<file path="config.mk">
export PLATFORM = asap7
export DESIGN_NAME = alu_arbiter
export DESIGN_NICKNAME = d
export VERILOG_FILES = /design/src/rtl/alu_arbiter.sv
export SDC_FILE = /design/constraint.sdc
export NUM_CORES = 1
export LEC_CHECK = 0
export BUFFER_PORTS_ARGS = -buffer_cell BUFx2_ASAP7_75t_R
export CELL_PAD_IN_SITES_DETAIL_PLACEMENT = 1
export CELL_PAD_IN_SITES_GLOBAL_PLACEMENT = 1
export CORE_ASPECT_RATIO = 1.5
export CORE_MARGIN = 1
export CORE_UTILIZATION = 36
export CORNER = TC
export CTS_CLUSTER_DIAMETER = 10
export DETAILED_ROUTE_END_ITERATION = 6
export MAX_ROUTING_LAYER = M5
export PLACE_DENSITY_LB_ADDON = 0.1
export SLEW_MARGIN = 15
export SYNTH_ARGS = -nofsm -noshare
export SYNTH_HDL_FRONTEND = slang
export SYNTH_SLANG_ARGS = --single-unit
</file>
<file path="constraint.sdc">
# times in ps, capacitances in fF
create_clock -name clk -period 210 [get_ports clk]
set_input_delay 10.5 -clock clk [delete_from_list [all_inputs] [get_ports clk]]
set_output_delay 10.5 -clock clk [all_outputs]
set_load 0.5 [all_outputs]
</file>
<file path="src/rtl/alu_arbiter.sv">
// Two-requester front end for a shared combinational ALU: IDLE -> EXEC -> RESP handshake FSM.
// Arbitration is fixed-priority (requester 0 wins) unless ALU_ARB_ROUND_ROBIN_EN is defined.
module alu_arbiter #(
  parameter int WIDTH = 32
) (
  input  logic             clk,
  input  logic             rst_n,

  input  logic             req0_valid,
  output logic             req0_ready,
  input  logic [WIDTH-1:0] req0_a,
  input  logic [WIDTH-1:0] req0_b,
  input  logic [3:0]       req0_op,

  input  logic             req1_valid,
  output logic             req1_ready,
  input  logic [WIDTH-1:0] req1_a,
  input  logic [WIDTH-1:0] req1_b,
  input  logic [3:0]       req1_op,

  output logic [WIDTH-1:0] alu_a,
  output logic [WIDTH-1:0] alu_b,
  output logic [3:0]       alu_control,
  input  logic [WIDTH-1:0] alu_result,
  input  logic             alu_zero,

  output logic             rsp_valid,
  input  logic             rsp_ready,
  output logic [WIDTH-1:0] rsp_result,
  output logic             rsp_zero,
  output logic             rsp_src
);

  typedef enum logic [1:0] {
    S_IDLE = 2'b00,
    S_EXEC = 2'b01,
    S_RESP = 2'b10
  } state_t;

  state_t           r_state;
  logic [WIDTH-1:0] r_a;
  logic [WIDTH-1:0] r_b;
  logic [3:0]       r_op;
  logic             r_src;
  logic [WIDTH-1:0] r_rsp_result;
  logic             r_rsp_zero;
  logic             r_rsp_src;
  logic             r_rsp_valid;

  logic             w_grant0;
  logic             w_grant1;
  logic             w_idle;
  logic             w_exec;
  logic             w_accept;

`ifdef ALU_ARB_ROUND_ROBIN_EN
  // r_rr_ptr is the index favoured on the next tie, i.e. the complement of the
  // last grant; clearing it to 0 makes the first tie after reset go to requester 0.
  logic r_rr_ptr;

  // NOTE: every output of a combinational block gets a default first so no path leaves it unassigned (no latch).
  always_comb begin
    w_grant0 = 1'b0;
    w_grant1 = 1'b0;
    if (req0_valid && req1_valid) begin
      w_grant0 = ~r_rr_ptr;
      w_grant1 = r_rr_ptr;
    end else begin
      w_grant0 = req0_valid;
      w_grant1 = req1_valid;
    end
  end

  always_ff @(posedge clk or negedge rst_n) begin
    if (!rst_n) begin
      r_rr_ptr <= 1'b0;
    end else if (w_accept) begin
      r_rr_ptr <= w_grant0;
    end
  end
`else
  always_comb begin
    w_grant0 = req0_valid;
    w_grant1 = req1_valid & ~req0_valid;
  end
`endif

  // Ready is gated by rst_n so nothing is offered while reset is held low.
  assign w_idle     = (r_state == S_IDLE) & rst_n;
  assign w_exec     = (r_state == S_EXEC);
  assign req0_ready = w_idle & w_grant0;
  assign req1_ready = w_idle & w_grant1;
  assign w_accept   = req0_ready | req1_ready;

  assign alu_a       = w_exec ? r_a  : '0;
  assign alu_b       = w_exec ? r_b  : '0;
  assign alu_control = w_exec ? r_op : 4'b0000;

  assign rsp_valid  = r_rsp_valid;
  assign rsp_result = r_rsp_result;
  assign rsp_zero   = r_rsp_zero;
  assign rsp_src    = r_rsp_src;

  // NOTE: sequential state uses non-blocking assignments so every register samples pre-edge values.
  always_ff @(posedge clk or negedge rst_n) begin
    if (!rst_n) begin
      r_state      <= S_IDLE;
      r_a          <= '0;
      r_b          <= '0;
      r_op         <= 4'b0000;
      r_src        <= 1'b0;
      r_rsp_result <= '0;
      r_rsp_zero   <= 1'b0;
      r_rsp_src    <= 1'b0;
      r_rsp_valid  <= 1'b0;
    end else begin
      case (r_state)
        S_IDLE: begin
          if (w_accept) begin
            r_a     <= w_grant1 ? req1_a  : req0_a;
            r_b     <= w_grant1 ? req1_b  : req0_b;
            r_op    <= w_grant1 ? req1_op : req0_op;
            r_src   <= w_grant1;
            r_state <= S_EXEC;
          end
        end
        S_EXEC: begin
          r_rsp_result <= alu_result;
          r_rsp_zero   <= alu_zero;
          r_rsp_src    <= r_src;
          r_rsp_valid  <= 1'b1;
          r_state      <= S_RESP;
        end
        S_RESP: begin
          if (rsp_ready) begin
            r_rsp_valid <= 1'b0;
            r_state     <= S_IDLE;
          end
        end
        default: r_state <= S_IDLE;
      endcase
    end
  end

endmodule

</file>
---- Word level (Yosys, flattened, before mapping) ----
Cells that the tools add are included.
storage, ports and cells
  register bits after elaboration ......... 106
  latch bits .............................. 0
  memory bits (writable) .................. 0
  memory bits (read-only) ................. 0
  input port bits ......................... 174
  output and inout bits ................... 105
  word-level logic and storage cells ...... 35
  memories ................................ 0
cells by class
  $add $sub $neg .......................... 0
  multipliers ............................. 0
  div/mod/pow operators ................... 0
  $lt $le $gt $ge ......................... 0
  equality and inequality tests ........... 4
  shifts and indexed selects .............. 0
  muxes and demuxes ....................... 11
  bitwise gates (word level) .............. 6
  reductions and logical operators ........ 5
operators by type and width
  operator                                                          count
  32-bit 2-to-1 mux                                                 4
  4-bit 2-to-1 mux                                                  2
  2-bit one-hot mux with 3 select lines                             1
  2-bit AND reduction                                               3
  1-bit AND                                                         4
  2-bit 2-to-1 mux                                                  2
  2-bit != test (second input constant)                             2
  2-bit by 1-bit == test with 1-bit output (second input constant)  1
  2-bit == test (second input constant)                             1
  2-bit zero test                                                   1
  1-bit one-hot mux with 2 select lines                             1
  2-bit nonzero test                                                1
  1-bit 2-to-1 mux                                                  1
  1-bit NOT                                                         1
  1-bit OR                                                          1

---- Depth between registers and ports, before layout ----
Gate-level depths: netlist of the first run.
  depth in word-level cells ............... 6
  mapped depth ............................ 7
  depth with buffers taken out ............ 3

---- Worst setup path after synthesis of the first run ----
No wires, ideal clock.
  path type ............................... flip-flop to flip-flop
  start ................................... reg r_state[1]
  end ..................................... reg r_a[0]
  setup time .............................. 19.0 ps
  data arrival time ....................... 216.0 ps
  data required time ...................... 191.0 ps
  slack ................................... -25.0 ps
  stages on the path, launching flop included .. 8
  path buffers ............................ 4
  period minus slack after synthesis ...... 235.0 ps
  path through ............................ DFFASRHQNx1 BUFx3 AND3x1 BUFx3 NAND2x2 BUFx6f BUFx6f OA31x2
on the way
  cells in the longest elaborated chain, start to end .. 5
  elaborated cells on any way between the ends .. 6
  classes of those cells .................. bitwise (4); reduce/logical (2)
RTL lines
  item                                 RTL line  text
  from (decl)                          40        state_t r_state;
  from (signal assigned)               107       r_state <= S_IDLE;
  from (signal assigned)               124       r_state <= S_EXEC;
  from (signal assigned)               132       r_state <= S_RESP;
  2-bit zero test (*)                  89, 117
  1-bit AND                            89        assign w_idle = (r_state == S_IDLE) & rst_n;
  1-bit AND, on equally long branches  91, 92
  1-bit OR                             93        assign w_accept = req0_ready | req1_ready;
  2-bit AND reduction (no line) (*)    --
  to (signal assigned)                 120       r_a <= w_grant1 ? req1_a : req0_a;
  to (decl)                            41        logic [WIDTH-1:0] r_a;
Mark *: on every way between the ends. The rest lies on a longest branch, timed or not.
A chain may end at the register's enable or synchronous reset.

---- Final worst setup path of the first run ----
  start ................................... reg r_state[0]
  end ..................................... reg r_b[14]
on the way
  cells in the longest elaborated chain, start to end .. 5
  elaborated cells on any way between the ends .. 6
  classes of those cells .................. bitwise (4); reduce/logical (2)
RTL lines
  item                                 RTL line  text
  2-bit zero test (*)                  89, 117
  1-bit AND                            89
  1-bit AND, on equally long branches  91, 92
  1-bit OR                             93
  2-bit AND reduction (no line) (*)    --
  to (signal assigned)                 121       r_b <= w_grant1 ? req1_b : req0_b;
  to (decl)                            42        logic [WIDTH-1:0] r_b;
Marks and branches as above.

==> flow_summary.ini, run 1 <==
[run_status]
outcome = complete, but fails checks
violations = negative setup slack

[finish]
multiInputGateArea_um2 = 47.3
finalNonFillerCells = 1604
synthToLayoutAreaGrowth_pct = 65.7
num_antenna_cells = 0
final_nets = 1626
design_area_um2 = 162
drive_gt1_share_pct = 59.3
regArea_um2 = 40.2
fillers = 2134

[detailed_routing]
wl_m4_um = 340
vias = 10200
drt-m2-wl_mm = 1.29
drc = 0
drtIter0Drc = 123
firstDrtPassIters = 4
via_per_inst = 6.37
antenna_left = 0
routed_wl_mm = 3.73
wl_m3_mm = 1.94
wl_per_cell_um = 2.33

[power]
max-vdd-ir-drop_mv = 4.60
power.total_mw = 3.05
pwr_density_cell_nw_per_um2 = 18800
p_leak_nw = 132

[timing]
drv_slew = 0
rsz0062_at_grt = true
max_freq_mhz = 3610
period_share_pct = 132
relSlewSlack_pct = 23.5
setup_slack_ps = -67.1
worst_pin_slew_ps = 245
finalSetupTns_ps = -9052
setup_viol = 176
whs_ps = 4.82
hold_viol = 0
min_period_ps = 277
clock_skew_ps = 4.83

[clock_network]
cts_buffer_depth = 2
clkSlewWorstSetupHoldPaths_ps = 30
numCtsBuffers = 9
htree_levels = 3
cts_tree = done
cts_sinks = 106
clock_latency_ps = 70
clock-root-buffer = BUFx4

[placed_design]
gp_congestion = 0.604
placed_cells = 1194
dp_hpwl_mm = 2.07
place_area_um2 = 125
io_buffers = 278

[synth]
ys_seq_area_share_pct = 41.1
syn_area_um2 = 97.9
postSynthAreaPerCell_um2 = 0.137
syn_inst = 714
synth.ff_latch_count = 106
synth_cell_types = 17
ys_warn_count = 1

[grt]
grt_pass1_wl_mm = 5.25
grtUsageTotal_pct = 16.0
grt_pass1_vias = 9618
overflow = 0
grt_max_degree = 107

[critical_path]
crit_path_start_kind = register
required_ps = 263
r2r_slack_ps = -67
cp.arrival_ps = 330
worstSetupPathType = register to register
path_max_fanout = 5
r2r_start = r_state[0]
r2r_cells = 8
r2r-end = r_b[14]
critPathCaptureType = register

[floorplanning]
start_util_pct = 36.6
core.rowCount = 74
core_area_um2 = 268
die_w_um = 15.5
die_y_um = 22.2
ios = 279
dieArea_um2 = 343

[worst_hold_path]
min_from = alu_result[2]
whs_path_depth = 5
worst_hold_path.endpoint = rsp_result[2]
min_path_type = primary input to register

[flow_run]
max-cap-violations = 0
## cells by family after synthesis
kind of cell / Yosys count / share of synthesized area, %
AOI/OAI and AO/OA: 240 / 31.7
buffers and inverters: 187 / 11.1
DFF: 106 / 41.1
and+or+nand+nor: 180 / 16.2
other: 1 / 0.0447
## flip-flops by register name, summed over array words and instances, names as in the netlist
name	count
r_a	32
r_b	32
r_op	4
r_src	1
r_state	2
rsp_result	32
rsp_src	1
rsp_valid	1
rsp_zero	1
## final cells by class
| cell class | instances | area share, % |
|---|---|---|
| timing repair buffer | 701 | 36.5 |
| multi-input combinational | 420 | 29.1 |
| sequential | 106 | 24.8 |
| inverter | 108 | 2.97 |
| tie | 106 | 2.86 |
| tap | 148 | 2.66 |
| clock buffer | 14 | 0.998 |
| clock inverter | 1 | 0.0539 |
## worst max-delay path by stage
stage	from	endpoint	slack, ps	cells after the start
5_1_grt	r_state[0]	alu_b[17]	-76	5
6_report	r_state[0]	r_b[14]	-67	8
3_5_place_dp	r_state[0]	r_b[24]	-26	4
3_3_place_gp	r_state[0]	r_b[25]	-24	4
4_1_cts	r_state[0]	req1_ready	-61	5
2_1_floorplan	r_state[1]	r_a[2]	-19	7
## cells in the mapped netlist
cell | number | area share (%)
AND2x2 | 1 | 0.089
AND3x1 | 173 | 15
AO21x1 | 101 | 9.0
AOI21x1 | 3 | 0.36
BUFx2 | 65 | 4.8
BUFx3 | 11 | 0.98
BUFx4f | 1 | 0.12
BUFx6f | 2 | 0.30
DFFASRHQNx1 | 106 | 41
INVx1 | 108 | 4.8
NAND2x1 | 3 | 0.27
NAND2x2 | 1 | 0.15
OA21x2 | 68 | 7.1
OA31x2 | 68 | 15
OR2x2 | 1 | 0.089
OR3x1 | 1 | 0.089
TIEHIx1 | 1 | 0.045
## routing by layer
| metal | vias to the layer above | global-route usage [%] | part of all wire (%) |
|---|---|---|---|
| M7 | - | - | 0 |
| M6 | 0 | - | 0 |
| M5 | 0 | 4.96 | 4.4 |
| M4 | 152 | 3.90 | 9.1 |
| M3 | 661 | 26.1 | 52 |
| M2 | 5594 | 24.8 | 34 |
| M1 | 3808 | - | - |
## cells in the final DEF (no fill, tap or decap), types with 9 or more instances in the layout
cell type	count
AND3x1	170
TIEHIx1	106
BUFx4	9
BUFx2	569
INVx1	104
BUFx12f	18
OA31x2	68
BUFx6f	29
DFFASRHQNx1	106
AO21x1	101
OA21x2	68
BUFx3	78
## critical path, stage by stage, from the launching register on
cell and delay, ps:
DFFASRHQNx1 76, BUFx3 29, AND3x4 27, BUFx6f 19, NAND2x2 19, BUFx6f 25
BUFx6f 19, BUFx16f 18, OA31x2 25
## stage by stage
| step | setup slack (ps) | util [%] |
|---|---|---|
| floorplan | -19.2 | - |
| global placement | -24.4 | 46.7 |
| detailed placement | -25.7 | 46.7 |
| CTS | -61.0 | 56.8 |
| global route | -76.4 | 60.6 |
| finish | -67.1 | 60.6 |
## where the power goes
part | switching (mW) | internal (mW) | total [mW]
logic | 0.694 | 0.963 | 1.66
clock network | 0.198 | 0.141 | 0.339
registers | 0.0837 | 0.972 | 1.06
total | 0.975 | 2.08 | 3.05
## what timing repair did
action / 4_1_cts / 5_1_grt
gates resized for setup: 107 / 40
setup buffers: 23 / 8
hold buffers: 251 / 99
cloned: 13 / 5
pin swaps: 34 / 37
hold endpoints to repair: 209 / 53
endpoints found under the setup margin: 154 / 176
(Power assumes the default switching activity.)
==> run 2: changes to the inputs <==
CELL_PAD_IN_SITES_DETAIL_PLACEMENT = not set   (was 1)
CELL_PAD_IN_SITES_GLOBAL_PLACEMENT = not set   (was 1)
CORE_UTILIZATION = 45   (was 36)
PLACE_DENSITY = 0.77   (was not set)
PLACE_DENSITY_LB_ADDON = not set   (was 0.1)
==> flow_summary.ini, run 2 (synthesis gave the netlist of run 1 again) <==
[clock_network]
cts_tree = done
cts_buffer_depth = 2
htree_levels = 3
clock-root-buffer = BUFx4
clock_latency_ps = 70
cts_sinks = 106
clkSlewWorstSetupHoldPaths_ps = 34
numCtsBuffers = 9

[detailed_routing]
vias = 10600
drtIter0Drc = 249
firstDrtPassIters = 4
antenna_left = 0
routed_wl_mm = 3.60
via_per_inst = 6.68
wl_per_cell_um = 2.27
drc = 0

[run_status]
outcome = complete, but fails checks
violations = negative hold slack, negative setup slack

[critical_path]
worstSetupEndpoint = alu_b[23]
r2r_cells = 7
critPathCaptureType = output port
crit_path_start_kind = register
worstSetupPathType = register to output port
crit_path_start = r_state[1]
cp.arrival_ps = 268
r2r-end = r_op[2]
required_ps = 200
r2r_slack_ps = -56
r2r_start = r_state[1]
path_max_fanout = 31

[grt]
grt_max_degree = 107
grt_pass1_vias = 9180
overflow = 0
grt_pass1_wl_mm = 4.58
grtUsageTotal_pct = 16.5

[placed_design]
place_ws_ps = -13.8
gp_congestion = 0.613
io_buffers = 278
dp_hpwl_mm = 1.89
placed_cells = 1178

[finish]
final_nets = 1624
synthToLayoutAreaGrowth_pct = 64.5
num_antenna_cells = 0
final_core_util_pct = 75.3
layout_common_cells = BUFx2, AND3x1, DFFASRHQNx1, TIEHIx1, INVx1
finalNonFillerCells = 1587
drive_gt1_share_pct = 59.0
final_common_cell = BUFx2

[floorplanning]
dieArea_um2 = 282
start_util_pct = 45.8
core_area_um2 = 214
die_w_um = 14.0
die_y_um = 20.1
core.rowCount = 66
ios = 279

[timing]
clock_skew_ps = 6.03
whs_ps = -3.82
worst_pin_slew_ps = 212
setup_slack_ps = -68.7
hold_viol = 3
rsz0062_at_grt = true
relSlewSlack_pct = 33.6
drv_slew = 0
max_freq_mhz = 3590
period_share_pct = 133
finalSetupTns_ps = -8220
setup_viol = 175
min_period_ps = 279

[flow_run]
max-cap-violations = 0

[power]
max-vdd-ir-drop_mv = 6.24
p_leak_nw = 130
pwr_density_cell_nw_per_um2 = 18900

[worst_hold_path]
min_path_type = primary input to async pin
## run 2: changes by cell type in the layout (fill, tap and decap cells not counted), sizes merged
| cell | delta |
|---|---|
| CKINVDC | +1 |
| INV | +4 |
| NAND2 | +1 |
| BUF | -7 |
## run 2: repair_timing
| item | in CTS | in global routing |
|---|---|---|
| endpoints found under the setup margin | 162 | 174 |
| endpoints found under the hold margin | 209 | 55 |
| hold buffers | 240 | 108 |
| resized for setup | 72 | 82 |
| cloned | 3 | 22 |
| setup buffers | 1 | 19 |
| pin swaps | 28 | 61 |
## run 2: metal layers
metal  vias up  wire length (µm)  GRT usage (%)
M1        3806                 -              -
M2        5490               977           24.6
M3        1055              1910           27.4
M4         250               453           3.72
M5           0               259           6.12
M6           0                 0              -
M7           -                 0              -
## run 2: how the worst min path moves through the flow
stage	to	slack [ps]	cells after the start
2_1_floorplan	r_a[0]	-11	0
3_3_place_gp	r_state[1]	39	3
3_5_place_dp	r_state[1]	39	3
4_1_cts	r_a[9]	-27	3
5_1_grt	rsp_result[21]	-1	5
6_report	r_a[2]	-4	4
## run 2: area by class of cell
cell class,instances,area [µm²]
fillers,821,52.7
clock inverters,5,0.656
multi-input cells,421,47.2
well taps,132,3.85
clock buffers,11,1.17
repair buffers,697,58.3
inverters,108,4.86
tie cells,106,4.64
repair inverters,1,0.0875
flip-flops and latches,106,40.2
## run 2: worst max-delay path: stages (launching register included)
cell and delay (ps):
DFFASRHQNx1 70, BUFx6f 28, BUFx16f 23, AND3x1 37
BUFx3 19
## run 2: report_power, final
group	leakage, nW	internal [mW]	total, mW	switching [mW]
Sequential	19.3	0.971	1.06	0.0864
Combinational	109	0.954	1.67	0.715
Clock	1.91	0.111	0.321	0.210
## run 2: metrics by stage
step	cell area, µm²	power, mW
2_1_floorplan	103	2.01
6_report	161	3.05
3_5_place_dp	124	2.36
5_1_grt	161	3.13
3_3_place_gp	124	2.35
4_1_cts	146	2.80
==> run 3: changes to the inputs <==
ABC_AREA = 1   (was not set)
PLACE_DENSITY = 0.76   (was 0.77)
==> flow_summary.ini, run 3 <==
[run_status]
outcome = complete, but fails checks
violations = negative hold slack, negative setup slack

[clock_network]
clkSlewWorstSetupHoldPaths_ps = 33
numCtsBuffers = 9
htree_levels = 3
cts_tree = done
clock-root-buffer = BUFx4
cts_sinks = 106
cts_buffer_depth = 2
clock_latency_ps = 68

[synth]
yosysTopAreaCell = DFFASRHQNx1
synthArstFlopShare_pct = 100
syn_inst = 829
synth_area_leaders = DFFASRHQNx1, NAND2x1, OAI21x1
synth.ff_latch_count = 106
ys_seq_area_share_pct = 39.7
synthDominantCellAreaShare_pct = 39.7
synth_most_common_cell = NAND2x1
synth_cell_types = 19
syn_area_um2 = 101
ys_warn_count = 1
postSynthAreaPerCell_um2 = 0.122
synthFlopType = DFFASRHQNx1
synthTopCellsByCount = NAND2x1, INVx1, OAI21x1, DFFASRHQNx1, NOR2x1

[finish]
layout_common_cells = BUFx2, INVx1, OAI21x1
final_common_cell = BUFx2
multiInputGateArea_um2 = 56.0
fillers = 761
final_core_util_pct = 80.0
synthToLayoutAreaGrowth_pct = 74.7
final_nets = 1775
drive_gt1_share_pct = 55.2
num_antenna_cells = 0
regArea_um2 = 40.2

[timing]
finalSetupTns_ps = -7859
max_freq_mhz = 3540
setup_viol = 173
relSlewSlack_pct = 18.1
worst_pin_slew_ps = 262
hold_viol = 5
min_period_ps = 283
rsz0062_at_grt = true
setup_slack_ps = -72.7
period_share_pct = 135
whs_ps = -11.6
drv_slew = 0
clock_skew_ps = 4.72

[power]
sw_frac_of_total_pct = 40.4
pwr_density_cell_nw_per_um2 = 17800
pwr-share-seq_pct = 34.9
pwr-share-clk_pct = 11.0
max-vdd-ir-drop_mv = 6.56
p_sw_mw = 1.27
combinationalPowerShare_pct = 54.2
p_leak_nw = 147
p_int_mw = 1.87

[grt]
grt_pass1_vias = 9852
grt_pass1_wl_mm = 4.73
grtUsageTotal_pct = 16.6
overflow = 0
grt_max_degree = 107

[detailed_routing]
routed_wl_mm = 3.50
firstDrtPassIters = 4
via_per_inst = 6.07
wl_per_cell_um = 2.01
antenna_left = 0
drc = 0
vias = 10600
drtIter0Drc = 185

[critical_path]
r2r_slack_ps = -55
max_stage_delay_ps = 69
required_ps = 200
crit_slowest_cell = DFFASRHQNx1
crit_path_start_kind = register
worstSetupPathType = register to output port
crit_top_cell = BUFx6f
crit_buf_inv = 5
path_max_fanout = 7
crit_family = buffers and inverters
cp.arrival_ps = 272
path_cells = BUFx3, INVx3, NAND2x2, BUFx6f, BUFx6f, NOR2x1, BUFx2
critPathCaptureType = output port

[placed_design]
io_buffers = 278
gp_congestion = 0.624
dp_hpwl_mm = 1.81
place_ws_ps = -16.1

[floorplanning]
dieArea_um2 = 290
die_y_um = 20.4
die_w_um = 14.2
core_area_um2 = 221
core.rowCount = 67
start_util_pct = 45.8
ios = 279

[flow_run]
max-cap-violations = 0

[worst_hold_path]
min_path_type = primary input to async pin
run 3: changes by cell type after synthesis, moves of 31 or more:
cell	delta
NAND2x1	+185
AND3x1	-140
OAI21x1	+138
NOR2x1	+70
INVx1	+68
OA21x2	-68
OA31x2	-68
AO21x1	-66
BUFx2	-31
run 3: path summary, 6_finish.rpt:
kind	end	cells past startpoint	from
max in group asynchronous	r_b[6]	4	rst_n
setup / recovery	alu_b[2]	7	r_state[0]
hold reg to reg	rsp_valid	1	rsp_valid
setup reg to reg	r_a[13]	9	r_state[0]
hold / removal	r_a[16]	4	rst_n
min in group clk	rsp_result[30]	5	alu_result[30]
run 3: cell type report:
type,instances,share of cell area (%)
clock buffer,9,0.520
clock inverter,7,0.487
inverter,179,4.49
multi-input combinational,488,31.7
sequential,106,22.7
tap,134,2.21
tie,106,2.62
timing repair buffer,711,35.2
run 3: logic make-up (layout without fill, tap and decap cells):
kind of cell           after synthesis  after routing  synth area share, %
AOI/OAI and AO/OA                  175            175                 19.3
buffers and inverters              234            906                 12.6
DFF                                106            106                 39.7
other                                1            106               0.0433
and+or+nand+nor                    313            313                 28.3
run 3: per-layer routing:
layer	wire length [µm]	part of all wire [%]	global-route usage, %	vias up
M5	222	6.3	5.20	0
M6	0	0	-	0
M4	377	11	3.12	195
M1	-	-	-	3903
M2	993	28	25.1	5571
M7	0	0	-	-
M3	1900	54	28.5	886
run 3: power groups by stage:
| stage | Clock, mW | Sequential, mW | Combinational, mW |
|---|---|---|---|
| finish | 0.344 | 1.09 | 1.70 |
| global route | 0.361 | 1.10 | 1.76 |
| CTS | 0.340 | 1.07 | 1.55 |
| floorplan | 0 | 1.07 | 0.799 |
| global placement | 0 | 1.08 | 1.14 |
| detailed placement | 0 | 1.08 | 1.15 |
run 3: what timing repair did:
| item | 4_1_cts | 5_1_grt |
|---|---|---|
| hold buffers | 277 | 80 |
| gates cloned | 19 | 3 |
| setup buffers | 17 | 4 |
| endpoints found under the setup margin | 174 | 175 |
| resized for setup | 185 | 82 |
| endpoints found under the hold margin | 209 | 148 |
| pin swaps | 33 | 68 |
run 3: per-stage QoR:
step | cells | instance area, µm² | total power [mW]
final | 1740 | 177 | 3.14
after global routing | 1740 | 177 | 3.23
after CTS | 1656 | 166 | 2.96
after detailed placement | 1327 | 131 | 2.23
after global placement | 1327 | 131 | 2.22
after floorplan | 934 | 106 | 1.86
run 3: worst register-to-register path: stages (launching register included):
cell and delay [ps]:
DFFASRHQNx1 67, BUFx3 24, NAND2x2 11, BUFx3 19, AOI211x1 30, BUFx3 31, BUFx6f 20, BUFx12f 21
NAND2x2 12, NAND2x1 13
